`src/rtl/vga_pkg.sv`:
```
// Shared VGA constants and paddle FSM types.
//   H_DISPLAY / V_DISPLAY : visible resolution
//   paddle_state_t        : paddle motion FSM states
//   COLOR_*               : common 3-bit colours
//   sat_inc4              : 4-bit saturating increment used for hold counting
package vga_pkg;

  localparam int H_DISPLAY = 640;
  localparam int V_DISPLAY = 480;

  localparam logic [2:0] COLOR_BLACK = 3'b000;
  localparam logic [2:0] COLOR_WHITE = 3'b111;

  typedef enum logic [2:0] {
    IDLE,
    UP,
    DOWN,
    FAST_UP,
    FAST_DOWN
  } paddle_state_t;

  function automatic logic [3:0] sat_inc4(input logic [3:0] v);
    return (v == 4'hf) ? v : v + 4'd1;
  endfunction

endpackage

```
`src/rtl/paddle_ctrl_if.sv`:
```
// Pixel-timing bundle driven by vga_sync and consumed by the paddle logic.
//   video_on : visible-region flag
//   p_tick   : pixel-enable pulse
//   pixel_x  : current column
//   pixel_y  : current line
// master = timing generator, slave = consumer.
interface paddle_ctrl_if;
  logic       video_on;
  logic       p_tick;
  logic [9:0] pixel_x;
  logic [9:0] pixel_y;

  modport master (output video_on, p_tick, pixel_x, pixel_y);
  modport slave  (input  video_on, p_tick, pixel_x, pixel_y);
endinterface

```
`src/rtl/btn_sync.sv`:
```
// Two-flop synchronizer for one raw button input.
//   clk      : system clock
//   rst      : asynchronous active-low reset, clears both flops
//   async_in : raw asynchronous input
//   sync_out : synchronized copy, two clocks behind async_in
module btn_sync (
  input  logic clk,
  input  logic rst,
  input  logic async_in,
  output logic sync_out
);

  logic meta_reg;
  logic sync_reg;

  always_ff @(posedge clk or negedge rst) begin
    if (!rst) begin
      meta_reg <= 1'b0;
      sync_reg <= 1'b0;
    end else begin
      meta_reg <= async_in;
      sync_reg <= meta_reg;
    end
  end

  assign sync_out = sync_reg;

endmodule

```
`src/rtl/paddle_ctrl.sv`:
```
// Single-player paddle: button-driven vertical position with a slow/fast
// speed FSM evaluated once per frame, plus the paddle pixel renderer.
//   clk        : system clock (shared with vga_sync)
//   rst        : asynchronous active-low reset
//   but_up     : raw up button, active-high
//   but_down   : raw down button, active-high
//   sw         : paddle colour
//   vga        : pixel timing (video_on, p_tick, pixel_x, pixel_y)
//   rgb        : registered pixel colour, one clk behind the pixel inputs
//   paddle_y   : paddle top line
//   frame_tick : one-clk pulse per frame, at the start of vertical blank
module paddle_ctrl
  import vga_pkg::*;
#(
  parameter int         PADDLE_X_L  = 600,
  parameter int         PADDLE_X_R  = 603,
  parameter int         PADDLE_H    = 72,
  parameter int         STEP        = 4,
  parameter int         HOLD_FRAMES = 8,
  parameter logic [2:0] BG_COLOR    = 3'b000
) (
  input  logic         clk,
  input  logic         rst,
  input  logic         but_up,
  input  logic         but_down,
  input  logic [2:0]   sw,
  paddle_ctrl_if.slave vga,
  output logic [2:0]   rgb,
  output logic [9:0]   paddle_y,
  output logic         frame_tick
);

  localparam logic [9:0]  X_L        = 10'(PADDLE_X_L);
  localparam logic [9:0]  X_R        = 10'(PADDLE_X_R);
  localparam logic [9:0]  TICK_LINE  = 10'(V_DISPLAY);
  localparam logic [10:0] LINES11    = 11'(V_DISPLAY);
  localparam logic [10:0] H11        = 11'(PADDLE_H);
  localparam logic [10:0] STEP_SLOW  = 11'(STEP);
  localparam logic [10:0] STEP_FAST  = 11'(2 * STEP);
  localparam logic [9:0]  Y_MAX      = 10'(V_DISPLAY - PADDLE_H);
  localparam logic [9:0]  Y_HOME     = 10'((V_DISPLAY - PADDLE_H) / 2);
  localparam logic [3:0]  HOLD_LIMIT = 4'(HOLD_FRAMES);

  // Button synchronizers: bit 0 = up, bit 1 = down.
  logic [1:0] btn_raw;
  logic [1:0] btn_sync_w;
  assign btn_raw = {but_down, but_up};

  generate
    for (genvar gi = 0; gi < 2; gi++) begin : g_sync
      btn_sync u_sync (
        .clk      (clk),
        .rst      (rst),
        .async_in (btn_raw[gi]),
        .sync_out (btn_sync_w[gi])
      );
    end
  endgenerate

  logic only_up;
  logic only_dn;
  assign only_up = btn_sync_w[0] & ~btn_sync_w[1];
  assign only_dn = btn_sync_w[1] & ~btn_sync_w[0];

  paddle_state_t state_reg, state_next;
  logic [3:0]    hold_cnt_reg, hold_next;
  logic [9:0]    paddle_y_reg, paddle_y_next;
  logic          frame_tick_reg;
  logic [2:0]    rgb_reg, rgb_next;

  logic [10:0]   step;
  logic [10:0]   y11;
  logic [10:0]   y_up;
  logic [10:0]   y_dn;

  // Next state and hold count, as they would be taken on a frame_tick.
  always_comb begin
    state_next = IDLE;
    hold_next  = 4'd0;
    if (only_up) begin
      if (state_reg == UP || state_reg == FAST_UP) begin
        hold_next  = sat_inc4(hold_cnt_reg);
        state_next = (state_reg == FAST_UP || hold_next >= HOLD_LIMIT) ? FAST_UP : UP;
      end else begin
        hold_next  = 4'd1;
        state_next = UP;
      end
    end else if (only_dn) begin
      if (state_reg == DOWN || state_reg == FAST_DOWN) begin
        hold_next  = sat_inc4(hold_cnt_reg);
        state_next = (state_reg == FAST_DOWN || hold_next >= HOLD_LIMIT) ? FAST_DOWN : DOWN;
      end else begin
        hold_next  = 4'd1;
        state_next = DOWN;
      end
    end
  end

  // Movement uses the speed of the state being entered; 11-bit math keeps
  // the underflow/overflow tests honest before clamping.
  always_comb begin
    case (state_next)
      UP, DOWN:           step = STEP_SLOW;
      FAST_UP, FAST_DOWN: step = STEP_FAST;
      default:            step = 11'd0;
    endcase
    y11           = {1'b0, paddle_y_reg};
    y_up          = y11 - step;
    y_dn          = y11 + step;
    paddle_y_next = paddle_y_reg;
    if (state_next == UP || state_next == FAST_UP) begin
      paddle_y_next = (y11 < step) ? 10'd0 : y_up[9:0];
    end else if (state_next == DOWN || state_next == FAST_DOWN) begin
      paddle_y_next = (y11 + H11 + step > LINES11) ? Y_MAX : y_dn[9:0];
    end
  end

  // Motion FSM: advances only on frame_tick, i.e. inside vertical blank.
  always_ff @(posedge clk or negedge rst) begin
    if (!rst) begin
      state_reg    <= IDLE;
      hold_cnt_reg <= 4'd0;
      paddle_y_reg <= Y_HOME;
    end else if (frame_tick_reg) begin
      state_reg    <= state_next;
      hold_cnt_reg <= hold_next;
      paddle_y_reg <= paddle_y_next;
    end
  end

  // Paddle rectangle test against the current (pre-update) position.
  always_comb begin
    rgb_next = BG_COLOR;
    if (!vga.video_on) begin
      rgb_next = COLOR_BLACK;
    end else if (vga.pixel_x >= X_L && vga.pixel_x <= X_R &&
                 {1'b0, vga.pixel_y} >= {1'b0, paddle_y_reg} &&
                 {1'b0, vga.pixel_y} <  {1'b0, paddle_y_reg} + H11) begin
      rgb_next = sw;
    end
  end

  always_ff @(posedge clk or negedge rst) begin
    if (!rst) begin
      frame_tick_reg <= 1'b0;
      rgb_reg        <= COLOR_BLACK;
    end else begin
      frame_tick_reg <= vga.p_tick && (vga.pixel_x == 10'd0) && (vga.pixel_y == TICK_LINE);
      rgb_reg        <= rgb_next;
    end
  end

  assign rgb        = rgb_reg;
  assign paddle_y   = paddle_y_reg;
  assign frame_tick = frame_tick_reg;

endmodule
```
`src/flat_wrapper.sv`:
```
// flat-port wrapper written by rule: the top's interface ports become plain ports
module paddle_ctrl_flat import vga_pkg::*;
#(
  parameter int         PADDLE_X_L  = 600,
  parameter int         PADDLE_X_R  = 603,
  parameter int         PADDLE_H    = 72,
  parameter int         STEP        = 4,
  parameter int         HOLD_FRAMES = 8,
  parameter logic [2:0] BG_COLOR    = 3'b000
)
  (clk, rst, but_up, but_down, sw, rgb, paddle_y, frame_tick, vga_video_on, vga_p_tick, vga_pixel_x, vga_pixel_y);
  paddle_ctrl_if vga_i ();
  input  logic clk;
  input  logic rst;
  input  logic but_up;
  input  logic but_down;
  input  logic [2:0] sw;
  output logic [2:0] rgb;
  output logic [9:0] paddle_y;
  output logic frame_tick;
  input wire logic [$bits(vga_i.video_on)-1:0] vga_video_on;
  input wire logic [$bits(vga_i.p_tick)-1:0] vga_p_tick;
  input wire logic [$bits(vga_i.pixel_x)-1:0] vga_pixel_x;
  input wire logic [$bits(vga_i.pixel_y)-1:0] vga_pixel_y;
  assign vga_i.video_on = vga_video_on;
  assign vga_i.p_tick = vga_p_tick;
  assign vga_i.pixel_x = vga_pixel_x;
  assign vga_i.pixel_y = vga_pixel_y;
  paddle_ctrl #(.PADDLE_X_L(PADDLE_X_L), .PADDLE_X_R(PADDLE_X_R), .PADDLE_H(PADDLE_H), .STEP(STEP), .HOLD_FRAMES(HOLD_FRAMES), .BG_COLOR(BG_COLOR)) u_core (.clk(clk), .rst(rst), .but_up(but_up), .but_down(but_down), .sw(sw), .vga(vga_i), .rgb(rgb), .paddle_y(paddle_y), .frame_tick(frame_tick));
endmodule
```
`config.mk`:
```
export PLATFORM = ihp-sg13g2
export DESIGN_NAME = paddle_ctrl_flat
export DESIGN_NICKNAME = d
export VERILOG_FILES = /design/src/rtl/vga_pkg.sv /design/src/rtl/paddle_ctrl_if.sv /design/src/rtl/btn_sync.sv /design/src/rtl/paddle_ctrl.sv /design/src/flat_wrapper.sv
export SDC_FILE = /design/constraint.sdc
export NUM_CORES = 1
export LEC_CHECK = 0
export ABC_CLOCK_PERIOD_IN_PS = 2900
export BUFFER_PORTS_ARGS = -buffer_cell sg13g2_buf_2
export CAP_MARGIN = 20
export CORE_MARGIN = 17
export CORE_UTILIZATION = 55
export DETAILED_ROUTE_END_ITERATION = 16
export PLACE_DENSITY = 0.76
export SYNTH_ARGS = -nofsm -noshare
export SYNTH_HDL_FRONTEND = slang
export SYNTH_SLANG_ARGS = --single-unit
```
`constraint.sdc`:
```
create_clock -name clk -period 2.9 [get_ports clk]
set_input_delay 0.145 -clock clk [delete_from_list [all_inputs] [get_ports clk]]
set_output_delay 0.145 -clock clk [all_outputs]
set_load 0.03 [all_outputs]
```
# Word-level counts from Yosys, hierarchy flattened
# Index checks and enable logic that the tools add are counted.
[classes]
add_sub_neg = 5
n_eq_ne = 10
n_mux = 18
n_bitwise = 4
order_cmp = 7
n_reduce_logical = 16
[ops]
columns = ["op", "n"]
rows = [
  ["two-way mux 10 bit", 4],
  ["two-way mux 3 bit", 7],
  ["two-way mux 4 bit", 5],
  ["== test 3 x 2 -> 1 bit (second input constant)", 4],
  ["adder 10 x 7 -> 11 bit (second input constant)", 1],
  ["adder 11 x 4 -> 11 bit", 1],
  ["> comparator 11 x 9 -> 1 bit (second input constant)", 1],
  ["< comparator 10 x 11 -> 1 bit", 1],
  ["adder 10 x 4 -> 10 bit", 1],
  ["== test 10 x 9 -> 1 bit (second input constant)", 1],
  ["greater-or-equal comparator 10 bit", 1],
  ["greater-or-equal comparator 10 bit (second input constant)", 1],
  ["<= comparator 10 bit (second input constant)", 1],
  ["logical NOT 10 bit", 1],
  ["< comparator 10 x 4 -> 1 bit", 1],
  ["subtractor 10 x 4 -> 10 bit", 1],
  ["one-hot mux 4 bit (2 select lines)", 1],
  ["== test 3 x 1 -> 1 bit (second input constant)", 2],
  ["== test 3 bit (second input constant)", 2],
  ["logical OR 1 bit", 6],
  ["logical AND 1 bit", 5],
  ["adder 4 x 1 -> 4 bit (second input constant)", 1],
  ["== test 4 bit (second input constant)", 1],
  ["greater-or-equal comparator 4 bit (second input constant)", 1],
  ["6 further kinds", 9],
]
[totals]
input_bits = 29
out_inout_bits = 14
word_cells = 69
regBits = 25

# Logic depth before layout (Yosys ltp)
# Gate-level depths: netlist of the first run.
[depth]
word_depth = 16
ltp_mapped = 10
mapped_depth_nobuf = 8

# Modules after synthesis
# From an unflattened synthesis of the first run, not the netlist that was laid out.
[unflattened]
hier_cells = 298
hier_area_um2 = 3690.0
[modules_own_cells]
columns = ["mod", "seq_area_each_um2", "cells_each", "n_inst", "area_each_um2"]
rows = [
  ["paddle_ctrl", 930.8, 294, 1, 3494.0],
  ["btn_sync", 98.0, 2, 2, 98.0],
]

# Worst setup path after synthesis of the first run
# OpenSTA, ideal clock, no wires.
[synth_timing]
path_type = "register -> register"
startpoint = "register u_core.g_sync[0].u_sync.sync_reg"
endpoint = "register u_core.paddle_y_reg[3] (netlist: u_core.paddle_y[3])"
setup_ns = 0.129
path_stages_with_launch = 10
t_required_ns = 2.771
t_arrival_ns = 1.467
slack_ns = 1.304
path_buffers = 1
synth_period_minus_slack_ns = 1.596
cell_sequence = "dfrbpq_1 nor2b_2 nand4_1 and3_1 a221oi_1 mux2_2 nand3_1 buf_4 nand3_1 a22oi_1"
[synth_via]
elab_chain_cells = 12
word_cells_on_any_way = 25
classes_between = "add/sub: 3; order compare: 2; eq/ne: 4; mux: 7; bitwise: 3; reduce/logical: 6"
[synth_lines]
columns = ["element", "line", "rtl"]
rows = [
  ["start, declared", "btn_sync.sv:14", "logic sync_reg;"],
  ["start signal, assigned", "btn_sync.sv:22", "sync_reg <= meta_reg;"],
  ["inverter 1 bit", "paddle_ctrl.sv:63", "assign only_dn = btn_sync_w[1] & ~btn_sync_w[0];"],
  ["bitwise AND 1 bit", "paddle_ctrl.sv:63", ""],
  ["two-way mux 3 bit", "paddle_ctrl.sv:88", "end else if (only_dn) begin"],
  ["two-way mux 3 bit *", "paddle_ctrl.sv:80", "if (only_up) begin"],
  ["== test 3 bit (tied with other cells)", "paddle_ctrl.sv:102, paddle_ctrl.sv:113", ""],
  ["OR reduction 2 bit", "paddle_ctrl.sv:102", "case (state_next)"],
  ["one-hot mux 4 bit (2 select lines)", "paddle_ctrl.sv:102", ""],
  ["adder 11 x 4 -> 11 bit", "paddle_ctrl.sv:114", "paddle_y_next = (y11 + H11 + step > LINES11) ? Y_MAX : y_dn[9:0];"],
  ["> comparator 11 x 9 -> 1 bit", "paddle_ctrl.sv:114", ""],
  ["two-way mux 10 bit", "paddle_ctrl.sv:114", ""],
  ["two-way mux 10 bit", "paddle_ctrl.sv:113", "end else if (state_next == DOWN || state_next == FAST_DOWN) begin"],
  ["two-way mux 10 bit", "paddle_ctrl.sv:111", "if (state_next == UP || state_next == FAST_UP) begin"],
  ["end signal, assigned", "paddle_ctrl.sv:127", "paddle_y_reg <= paddle_y_next;"],
  ["end, declared", "paddle_ctrl.sv:67", "logic [9:0] paddle_y_reg, paddle_y_next;"],
]
# Every way passes the cells marked *; elsewhere a longest branch is shown, timed or not. The select of a mux whose other input is x is not followed.
# A chain may end at the register's enable or synchronous reset.

# Worst setup path in the final report of the first run
[layout_timing]
startpoint = "register u_core.hold_cnt_reg[0]"
endpoint = "register u_core.paddle_y_reg[8] (netlist: u_core.paddle_y[8])"
[layout_via]
elab_chain_cells = 16
word_cells_on_any_way = 32
classes_between = "add/sub: 4; order compare: 3; eq/ne: 5; mux: 12; reduce/logical: 8"
[layout_lines]
columns = ["element", "line", "rtl"]
rows = [
  ["start, declared", "paddle_ctrl.sv:66", "logic [3:0] hold_cnt_reg, hold_next;"],
  ["start signal, assigned", "paddle_ctrl.sv:126", "hold_cnt_reg <= hold_next;"],
  ["adder 4 x 1 -> 4 bit / == test 4 bit (equally long branches)", "vga_pkg.sv:23", "return (v == 4'hf) ? v : v + 4'd1;"],
  ["two-way mux 4 bit *", "vga_pkg.sv:23", ""],
  ["greater-or-equal comparator 4 bit *", "paddle_ctrl.sv:83, paddle_ctrl.sv:91", ""],
  ["logical OR 1 bit", "paddle_ctrl.sv:91", "state_next = (state_reg == FAST_DOWN || hold_next >= HOLD_LIMIT) ? FAST_DOWN : DOWN;"],
  ["two-way mux 3 bit", "paddle_ctrl.sv:91", ""],
  ["two-way mux 3 bit", "paddle_ctrl.sv:89", "if (state_reg == DOWN || state_reg == FAST_DOWN) begin"],
  ["two-way mux 3 bit", "paddle_ctrl.sv:88", ""],
  ["two-way mux 3 bit *", "paddle_ctrl.sv:80", ""],
  ["== test 3 bit (tied with other cells)", "paddle_ctrl.sv:102, paddle_ctrl.sv:113", ""],
  ["OR reduction 2 bit", "paddle_ctrl.sv:102", ""],
  ["one-hot mux 4 bit (2 select lines)", "paddle_ctrl.sv:102", ""],
  ["adder 11 x 4 -> 11 bit", "paddle_ctrl.sv:114", ""],
  ["> comparator 11 x 9 -> 1 bit", "paddle_ctrl.sv:114", ""],
  ["two-way mux 10 bit", "paddle_ctrl.sv:114", ""],
  ["two-way mux 10 bit", "paddle_ctrl.sv:113", ""],
  ["two-way mux 10 bit", "paddle_ctrl.sv:111", ""],
]
# Marked as above.

==> results of run 1 <==
==> final timing paths <==
kind / start / to / cells past startpoint
worst max register to register: u_core.hold_cnt_reg[0] / u_core.paddle_y[8] / 8
max in group asynchronous: rst / u_core.paddle_y[9] / 3
worst max-delay path: u_core.hold_cnt_reg[0] / u_core.paddle_y[8] / 8
worst min-delay path: but_down / u_core.g_sync[1].u_sync.meta_reg / 1
worst min register to register: u_core.g_sync[1].u_sync.meta_reg / u_core.g_sync[1].u_sync.sync_out / 0
min in group asynchronous: rst / u_core.rgb[2] / 1
==> cells by family after synthesis <==
family          Yosys count  share of synthesized area (%)
compound gates           82                          22.36
xor+xnor                  1                         0.3873
buf+inv                  30                          5.180
flops                    23                          30.06
mux                       3                          1.549
other cells               1                         0.1936
simple gates            166                          40.27
==> power by group through the flow <==
stage               Clock (W)  Combinational [W]  Sequential [W]
global placement            0          0.0000534        0.000433
CTS                  0.000142          0.0000539        0.000428
finish               0.000139          0.0000545        0.000428
floorplan                   0          0.0000280        0.000433
detailed placement          0          0.0000538        0.000433
global route         0.000155          0.0000603        0.000427
==> placed cells by master, fill, tap and decap left out, types with 5 or more instances in the layout <==
cell      synthesis  routed
nor2_1           34      34
o21ai_1          26      26
inv_1            19      20
buf_4             1       5
a21o_1           13      13
nand4_1           7       7
nor3_1           14      14
buf_2             2      40
a22oi_1           8       8
buf_1             7      14
nand3_1          22      22
nand2_1          31      31
a221oi_1          6       6
dfrbpq_1         23      23
nor2b_1           9       9
nor4_1           12      12
nand2b_1         11      11
and4_1            8       8
a21oi_1          29      29
==> per-layer routing <==
metal	vias up	routed length (microns)
Metal5	-	16
Metal4	3	484
Metal3	85	3888
Metal2	1052	3856
Metal1	1222	-
==> metrics by stage <==
stage / power, W / std cells / worst slack (ns)
after floorplan: 0.0004614 / 307 / 1.304
after global placement: 0.0004867 / 351 / 1.157
after detailed placement: 0.0004872 / 351 / 1.078
after CTS: 0.0006233 / 357 / 1.067
after global routing: 0.0006422 / 357 / 0.8833
final: 0.0006210 / 357 / 1.028
==> area by class of cell <==
cell class	count	area (sq um)	area share, %
Tie cell	2	14.52	0.3444
Clock buffer	5	72.58	1.722
Clock inverter	1	5.443	0.1291
Multi-Input combinational cell	252	2420	57.43
Inverter	20	110.7	2.626
Timing Repair Buffer	54	464.5	11.02
Sequential cell	23	1127	26.73
==> cell usage after synthesis, types with 3 or more instances <==
master | n | area [sq um]
nor2_1 | 34 | 246.8
nand2_1 | 31 | 225.0
a21oi_1 | 29 | 263.1
o21ai_1 | 26 | 235.9
dfrbpq_1 | 23 | 1127
nand3_1 | 22 | 199.6
inv_1 | 19 | 103.4
nor3_1 | 14 | 127.0
a21o_1 | 13 | 165.1
nor4_1 | 12 | 130.6
nand2b_1 | 11 | 99.79
nor2b_1 | 9 | 81.65
a22oi_1 | 8 | 86.79
and4_1 | 8 | 116.1
buf_1 | 7 | 50.80
nand4_1 | 7 | 76.20
a221oi_1 | 6 | 87.09
and2_1 | 4 | 36.29
or2_1 | 4 | 36.29
and3_1 | 3 | 38.10
==> flow_metrics.tcl, run 1 <==
set metrics [dict create \
    p_int_w 0.0005149 \
    firstDrtPassIters 4 \
    period_share_pct 64.54 \
    wl_microns 8244 \
    pin_count 43 \
    worst_hold_slack_ns 0.03842 \
    max_freq_mhz 534.3 \
    cts_resized 0 \
    critPathBufInv 0 \
    drv_fanout 0 \
    finalNetCount 387 \
    cts-root-buf "buf_4" \
    grt_start_max_net_pins 9 \
    ir_drop_uv 1306 \
    tritoncts "done" \
    grt-busiest-layer "Metal2" \
    grt_pass1_vias 2296 \
    fillCellCount 355 \
    cts_max_level 2 \
    io_buffers 40 \
    crit_family "simple AND/OR/NAND/NOR gates" \
    final_core_util_pct 64.69 \
    taps 0 \
    grt.metal2_usage_pct 20.27 \
    p_per_area_mw_per_mm2 147.3 \
    syn_to_final_growth_pct 12.44 \
    wire_per_inst_microns 23.09 \
    dieHeight_microns 116.6 \
    num_vias 2362 \
    diodes 0 \
    crit_type "reg2reg" \
    gr-usage-all-layers_pct 8.367 \
    syn_area_per_cell_sq_um 12.25 \
    clkLatencyLatePin_ns 0.20 \
    postCtsSetupRepairBufs 0 \
    slowest_delay_ns 0.29 \
    path_cells "nand3_1 > nand2_1 > o21ai_1 > a221oi_1 > mux2_2 > nand3_1 > a21o_1 > a21oi_1" \
    ys_types 31 \
    cts_hold_buf 0 \
    post-route-min-period_ns 1.872 \
    worst_setup_path_start_kind "flop" \
    dp_hpwl_microns 6645 \
    use_metal3_pct 13.86 \
    largest_reg_flops 8 \
    yosys_most_used_dff "dfrbpq_1" \
    coreArea_sq_mm 0.006516 \
    syn_area_sq_mm 0.003749 \
    cp-end-kind "flop" \
    pwr-share-seq_pct 68.9 \
    grt.overflow.total 0 \
    crit_path_frequent_cell "nand3_1" \
    ys_seq_area_share_pct 30.06 \
    slew_viol_final 0 \
    crit_path_max_fanout 8 \
    clock_power_share_pct 22.3 \
    cts.clk_slew.worst_paths_ns 0.05 \
    gp_congestion 0.5479 \
    slew_headroom_pct 87.21 \
    vias_per_cell 6.616 \
    worstPathRequired_ns 2.97 \
    hold_path_class "in2reg" \
    r2r_slack_ns 1.03 \
    remaining_drc_errors 0 \
    tightest_slew_ns 0.3208 \
    finalHoldViolCount 0 \
    antenna_found_initial 0 \
    syn_inst 306 \
    start_util_pct 57.53 \
    grtUsagemetal4_pct 0.1747 \
    setup-tns-final_ns 0 \
    rsz0062_at_grt "false" \
    clk_path_buf_depth 2 \
    cts.sinks 23 \
    status "complete, no violations" \
    p_sw_share_pct 17.07 \
    placed_cell_area_sq_mm 0.004137 \
    synth_warnings 1 \
    p_switching_w 0.0001060 \
    cap_viol_max_count 0 \
    drive_gt1_share_pct 14.29 \
    drtAntennaViolNets 0 \
    leakagePower_nw 161.4 \
    slowest_stage "a221oi_1" \
    cts_buffers 5 \
    ys_seq_elements 23 \
    grt_first_pass_wirelength_microns 13280 \
    rows 21 \
    combPwrFrac_pct 8.8 \
    final_area_sq_mm 0.004215 \
    arrival_ns 1.94 \
    skew_ns 0.01008 \
    die-width_microns 116.6 \
    die_area_sq_mm 0.01359 \
    drtIter0Drc 156 \
    setup-violations-final 0 \
]
(Power assumes the default switching activity.)
==> run 2: changes to the inputs <==
--- a/config.mk
+++ b/config.mk
@@ -5,13 +5,14 @@
 export SDC_FILE = /design/constraint.sdc
 export NUM_CORES = 1
 export LEC_CHECK = 0
-export ABC_CLOCK_PERIOD_IN_PS = 2900
+export ABC_AREA = 1
+export ABC_CLOCK_PERIOD_IN_PS = 1790
 export BUFFER_PORTS_ARGS = -buffer_cell sg13g2_buf_2
 export CAP_MARGIN = 20
 export CORE_MARGIN = 17
 export CORE_UTILIZATION = 55
 export DETAILED_ROUTE_END_ITERATION = 16
-export PLACE_DENSITY = 0.76
+export PLACE_DENSITY = 0.77
 export SYNTH_ARGS = -nofsm -noshare
 export SYNTH_HDL_FRONTEND = slang
 export SYNTH_SLANG_ARGS = --single-unit
==> constraint.sdc (replaced) <==
create_clock -name clk -period 1.79 [get_ports clk]
set_input_delay 0.0895 -clock clk [delete_from_list [all_inputs] [get_ports clk]]
set_output_delay 0.0895 -clock clk [all_outputs]
set_load 0.03 [all_outputs]
==> flow_metrics.tcl, run 2 <==
set metrics [dict create \
    status "complete, no violations" \
    rows 19 \
    worstHoldPathCells 2 \
    clkLatencyLatePin_ns 0.19 \
    vias_per_cell 5.723 \
    clk_path_buf_depth 2 \
    arrival_ns 1.80 \
    cts_max_level 2 \
    cts.clk_slew.worst_paths_ns 0.05 \
    worstPathRequired_ns 1.86 \
    hp-start "vga_pixel_x[2]" \
    critPathBufInv 0 \
    remaining_drc_errors 0 \
    slowest_delay_ns 0.20 \
    io_buffers 40 \
    grt_first_pass_wirelength_microns 10790 \
    dp_hpwl_microns 5306 \
    yosys_most_used_dff "dfrbpq_1" \
    start_util_pct 59.28 \
    min_to "u_core.frame_tick" \
    synth_commonest_cells "55 x nand2_1, 26 x nand3_1, 25 x inv_1" \
    ys_seq_elements 23 \
    reg2reg_from "u_core.hold_cnt_reg[1]" \
    yosys.area.top_type "dfrbpq_1" \
    placed_cell_area_sq_mm 0.003649 \
    dieHeight_microns 111.1 \
    route.metal3.wl_microns 3090 \
    reg2reg_depth 14 \
    syn_inst 262 \
    drtIter0Drc 115 \
    die_area_sq_mm 0.01234 \
    drtAntennaViolNets 0 \
    wl_metal4_microns 243 \
    cts-root-buf "buf_4" \
    wl_metal2_microns 3595 \
    crit_path_frequent_cell "nand2_2" \
    layout_commonest_cell "nand2_1" \
    tritoncts "done" \
    multiInputGateArea_sq_mm 0.001898 \
    r2r_end "u_core.paddle_y[2]" \
    cap_viol_max_count 0 \
    final_core_util_pct 71.12 \
    wire_per_inst_microns 20.62 \
    crit_family "simple AND/OR/NAND/NOR gates" \
    finalHoldViolCount 0 \
    syn_area_sq_mm 0.003270 \
    crit_type "reg2reg" \
    grt.overflow.total 0 \
    post-route-min-period_ns 1.734 \
    gr-usage-all-layers_pct 7.588 \
    tightest_slew_ns 0.2809 \
    period_share_pct 96.88 \
    ir_drop_uv 2688 \
    leakagePower_nw 121.0 \
    yosysMostFrequentCell "nand2_1" \
    final_area_sq_mm 0.003923 \
    final_cell_mix "50 x nand2_1, 40 x buf_2, 30 x buf_1" \
    coreArea_sq_mm 0.005516 \
    rsz0062_at_grt "true" \
    grt_start_max_net_pins 9 \
    antenna_found_initial 0 \
    slew_headroom_pct 88.80 \
    gp_congestion 0.5028 \
    p_per_area_mw_per_mm2 253.5 \
    finalNetCount 366 \
    setup-violations-final 0 \
    hold_path_class "in2reg" \
    cts.sinks 23 \
    synth.top_cells.by_area "dfrbpq_1 34%, nand2_1 12%, nand3_1 7.2%, xnor2_1 6.7%, nand2_2 4.7%" \
    r2r_slack_ns 0.06 \
    synth_top_area_share_pct 34.46 \
    slowest_stage "dfrbpq_2" \
    syn_area_per_cell_sq_um 12.48 \
    drive_gt1_share_pct 25.00 \
    pin_count 43 \
    cp-end-kind "flop" \
    firstDrtPassIters 4 \
    max_freq_mhz 576.7 \
    wl_microns 6928 \
    crit_path_max_fanout 5 \
    diodes 0 \
    taps 0 \
    syn_to_final_growth_pct 19.98 \
    slew_viol_final 0 \
    largest_reg_flops 8 \
    ys_types 28 \
    worst_setup_path_start_kind "flop" \
    cts_buffers 5 \
    path_cells "nand3_1 > nand3_1 > nand2_2 > nand2_2 > nand2_2 > a21oi_2 > nand2_2 > nor2_2 > nand3_1 > nor2_2 > nand2_2 > nand2_2 > o21ai_1 > a21oi_1" \
    grt_pass1_vias 1913 \
    skew_ns 0.007525 \
    synth_warnings 1 \
    fillCellCount 276 \
    die-width_microns 111.1 \
    drv_fanout 0 \
    seq_area_sq_mm 0.001136 \
    ys_seq_area_share_pct 34.46 \
    num_vias 1923 \
]
run 2: cell count changes after synthesis, moves of 11 or more:
cell / previous run / this run
a21o_1: 13 / 2
nand2_1: 31 / 55
a21oi_1: 29 / 15
xnor2_1: 0 / 15
nand2_2: 0 / 14
nor2_1: 34 / 19
o21ai_1: 26 / 15
run 2: kinds of logic after synthesis:
group           synth area share [%]
xor+xnor                       6.660
flops                          34.46
other cells                   0.2220
buf+inv                        8.103
simple gates                   38.24
compound gates                 12.31
run 2: per-layer routing:
metal / global-route usage, % / vias to the layer above / part of all wire (%)
Metal3: 12.36 / 49 / 45
Metal1: - / 1026 / -
Metal5: 0 / - / 0
Metal2: 18.75 / 848 / 52
Metal4: 0 / 0 / 3.5
run 2: through the flow:
stage          instances  hold WS [ns]   power, W  worst slack (ns)  TNS (ns)
6_report             336       0.04813  0.0009942           0.05591         0
5_1_grt              336       0.03868   0.001025           -0.1382   -0.6561
4_1_cts              319       0.04357  0.0009937           0.01375         0
3_5_place_dp         311        0.1812  0.0007810           0.02217         0
3_3_place_gp         311        0.1803  0.0007797            0.1255         0
2_1_floorplan        263        0.1217  0.0007423            0.2480         0
run 2: worst max path at each step:
stage | to | startpoint | cells past startpoint
floorplan | u_core.paddle_y[5] | u_core.paddle_y[5] | 16
global placement | u_core.paddle_y[8] | u_core.state_reg[1] | 16
detailed placement | u_core.paddle_y[5] | u_core.hold_cnt_reg[0] | 15
CTS | u_core.paddle_y[5] | u_core.hold_cnt_reg[0] | 15
global route | u_core.paddle_y[2] | u_core.hold_cnt_reg[1] | 14
finish | u_core.paddle_y[2] | u_core.hold_cnt_reg[1] | 14
run 2: area by class of cell:
class	instances	share of cell area (%)
Sequential cell	23	28.95
Multi-Input combinational cell	202	48.38
Clock buffer	5	1.850
Timing Repair Buffer	72	15.63
Clock inverter	1	0.1388
Inverter	31	4.672
Tie cell	2	0.3700
run 2: worst reg2reg max path, stage delays in order, from the launching register on:
cell and delay [ns]:
dfrbpq_2 0.20, nand3_1 0.19, nand3_1 0.12, nand2_2 0.10
nand2_2 0.06, nand2_2 0.08, a21oi_2 0.11, nand2_2 0.07
nor2_2 0.09, nand3_1 0.15, nor2_2 0.12, nand2_2 0.10
nand2_2 0.04, o21ai_1 0.07, a21oi_1 0.10
run 2: report_power, final:
group | internal [W] | switching, W | total [W]
Sequential | 0.000694 | 0.00000117 | 0.000696
Combinational | 0.0000378 | 0.0000448 | 0.0000826
Clock | 0.000105 | 0.000111 | 0.000216
run 2: timing repair:
item / CTS / global route
endpoints found under the hold margin: 2 / 0
hold buffers: 2 / 0
setup buffers: 0 / 17
gates resized for setup: 0 / 14
setup endpoints to repair: 0 / 7
==> run 3: changes to the inputs <==
--- a/config.mk
+++ b/config.mk
@@ -8,11 +8,11 @@
 export ABC_AREA = 1
 export ABC_CLOCK_PERIOD_IN_PS = 1790
 export BUFFER_PORTS_ARGS = -buffer_cell sg13g2_buf_2
-export CAP_MARGIN = 20
 export CORE_MARGIN = 17
 export CORE_UTILIZATION = 55
 export DETAILED_ROUTE_END_ITERATION = 16
 export PLACE_DENSITY = 0.77
+export RECOVER_POWER = 25
 export SYNTH_ARGS = -nofsm -noshare
 export SYNTH_HDL_FRONTEND = slang
 export SYNTH_SLANG_ARGS = --single-unit
==> flow_metrics.tcl, run 3 (synthesis results as in run 2) <==
set metrics [dict create \
    r2r_end "u_core.paddle_y[2]" \
    hp-start "vga_pixel_x[2]" \
    cap_viol_max_count 0 \
    cts-root-buf "buf_4" \
    syn_to_final_growth_pct 19.92 \
    remaining_drc_errors 0 \
    grt_pass1_vias 1913 \
    tritoncts "done" \
    preCtsSetupSlack_ns 0.02217 \
    grt.overflow.total 0 \
    antenna_found_initial 0 \
    coreArea_sq_mm 0.005516 \
    p_int_w 0.0008366 \
    crit_type "reg2reg" \
    largest_reg_flops 8 \
    drtIter0Drc 116 \
    ir_drop_uv 2688 \
    hold_path_class "in2reg" \
    pin_count 43 \
    drive_gt1_share_pct 24.70 \
    skew_ns 0.007469 \
    pwr-share-seq_pct 70.0 \
    diodes 0 \
    leakagePower_nw 120.9 \
    wl_microns 6934 \
    finalNetCount 366 \
    max_freq_mhz 576.7 \
    worst_setup_path_start_kind "flop" \
    critPathBufInv 0 \
    tightest_slew_ns 0.2809 \
    worst_hold_slack_ns 0.04806 \
    wl_metal2_microns 3594 \
    clk_path_buf_depth 2 \
    power_w 0.0009940 \
    drtAntennaViolNets 0 \
    post-route-min-period_ns 1.734 \
    cp-end-kind "flop" \
    setup-violations-final 0 \
    period_share_pct 96.88 \
    reg2reg_depth 14 \
    drv_fanout 0 \
    arrival_ns 1.80 \
    gp_congestion 0.5028 \
    crit_path_frequent_cell "nand2_2" \
    slew_headroom_pct 88.80 \
    io_buffers 40 \
    finalHoldViolCount 0 \
    cts_buffers 5 \
    path_cells "nand3_1 > nand3_1 > nand2_2 > nand2_2 > nand2_2 > a21oi_2 > nand2_2 > nor2_2 > nand3_1 > nor2_2 > nand2_2 > nand2_2 > o21ai_1 > a21oi_1" \
    route.metal3.wl_microns 3096 \
    clkLatencyLatePin_ns 0.19 \
    grt_start_max_net_pins 9 \
    clock_power_share_pct 21.7 \
    cts.clk_slew.worst_paths_ns 0.05 \
    dp_hpwl_microns 5306 \
    slew_viol_final 0 \
    reg2reg_from "u_core.hold_cnt_reg[1]" \
    cts_max_level 2 \
    die-width_microns 111.1 \
    grt_first_pass_wirelength_microns 10790 \
    combPwrFrac_pct 8.3 \
    r2r_slack_ns 0.06 \
    taps 0 \
    num_vias 1925 \
    p_per_area_mw_per_mm2 253.5 \
    die_area_sq_mm 0.01234 \
    slowest_stage "dfrbpq_2" \
    crit_family "simple AND/OR/NAND/NOR gates" \
    vias_per_cell 5.729 \
    crit_path_max_fanout 5 \
    worstHoldPathCells 2 \
    wl_metal4_microns 243 \
    layout_commonest_cell "nand2_1" \
    firstDrtPassIters 4 \
    worstPathRequired_ns 1.86 \
    cp_num_cells 14 \
    min_to "u_core.frame_tick" \
    slowest_delay_ns 0.20 \
    dieHeight_microns 111.1 \
    p_switching_w 0.0001573 \
    rows 19 \
    p_sw_share_pct 15.83 \
    status "complete, no violations" \
    final_cell_mix "50 x nand2_1, 39 x buf_2, 31 x buf_1" \
    cts.sinks 23 \
    setup-tns-final_ns 0 \
    setup_ws_ns 0.05591 \
    gr-usage-all-layers_pct 7.588 \
    rsz0062_at_grt "true" \
    wire_per_inst_microns 20.64 \
    start_util_pct 59.28 \
]
-- run 3: cell count changes in the layout (fill, tap and decap cells not counted) --
cell,before,now
buf_1,30,31
buf_2,40,39
-- run 3: repair_timing --
action | in CTS | in global routing
endpoints found under the setup margin | 0 | 7
hold endpoints to repair | 2 | 0
setup buffers | 0 | 17
hold buffers | 2 | 0
resized for setup | 0 | 14
-- run 3: worst max path at each step --
stage | to | start | slack, ns
2_1_floorplan | u_core.paddle_y[5] | u_core.paddle_y[5] | 0.25
4_1_cts | u_core.paddle_y[5] | u_core.hold_cnt_reg[0] | 0.01
6_report | u_core.paddle_y[2] | u_core.hold_cnt_reg[1] | 0.06
3_3_place_gp | u_core.paddle_y[8] | u_core.state_reg[1] | 0.13
3_5_place_dp | u_core.paddle_y[5] | u_core.hold_cnt_reg[0] | 0.02
5_1_grt | u_core.paddle_y[2] | u_core.hold_cnt_reg[1] | -0.14
-- run 3: area by class of cell --
type | count | area (sq um)
Timing Repair Buffer | 72 | 611.5
Tie cell | 2 | 14.52
Multi-Input combinational cell | 202 | 1898
Clock buffer | 5 | 72.58
Clock inverter | 1 | 5.443
Fill cell | 277 | 1595
Inverter | 31 | 183.3
Sequential cell | 23 | 1136
-- run 3: metal layers --
metal,GRT usage (%),share of wire (%),up-vias
Metal5,0,0,-
Metal4,0,3.5,0
Metal3,12.36,45,49
Metal2,18.75,52,850
Metal1,-,-,1026
-- run 3: metrics by stage --
stage | instance area (sq um) | util (%) | std cells
after floorplan | 3277 | - | 263
after global placement | 3649 | 66.15 | 311
after detailed placement | 3649 | 66.15 | 311
after CTS | 3759 | 68.16 | 319
after global routing | 3921 | 71.09 | 336
final | 3921 | 71.09 | 336
-- run 3: power by group through the flow --
stage / logic [W] / registers [W] / clock network [W]
finish: 0.0000824 / 0.000696 / 0.000216
global placement: 0.0000762 / 0.000704 / 0
floorplan: 0.0000383 / 0.000704 / 0
global route: 0.0000914 / 0.000695 / 0.000238
detailed placement: 0.0000773 / 0.000704 / 0
CTS: 0.0000805 / 0.000695 / 0.000218
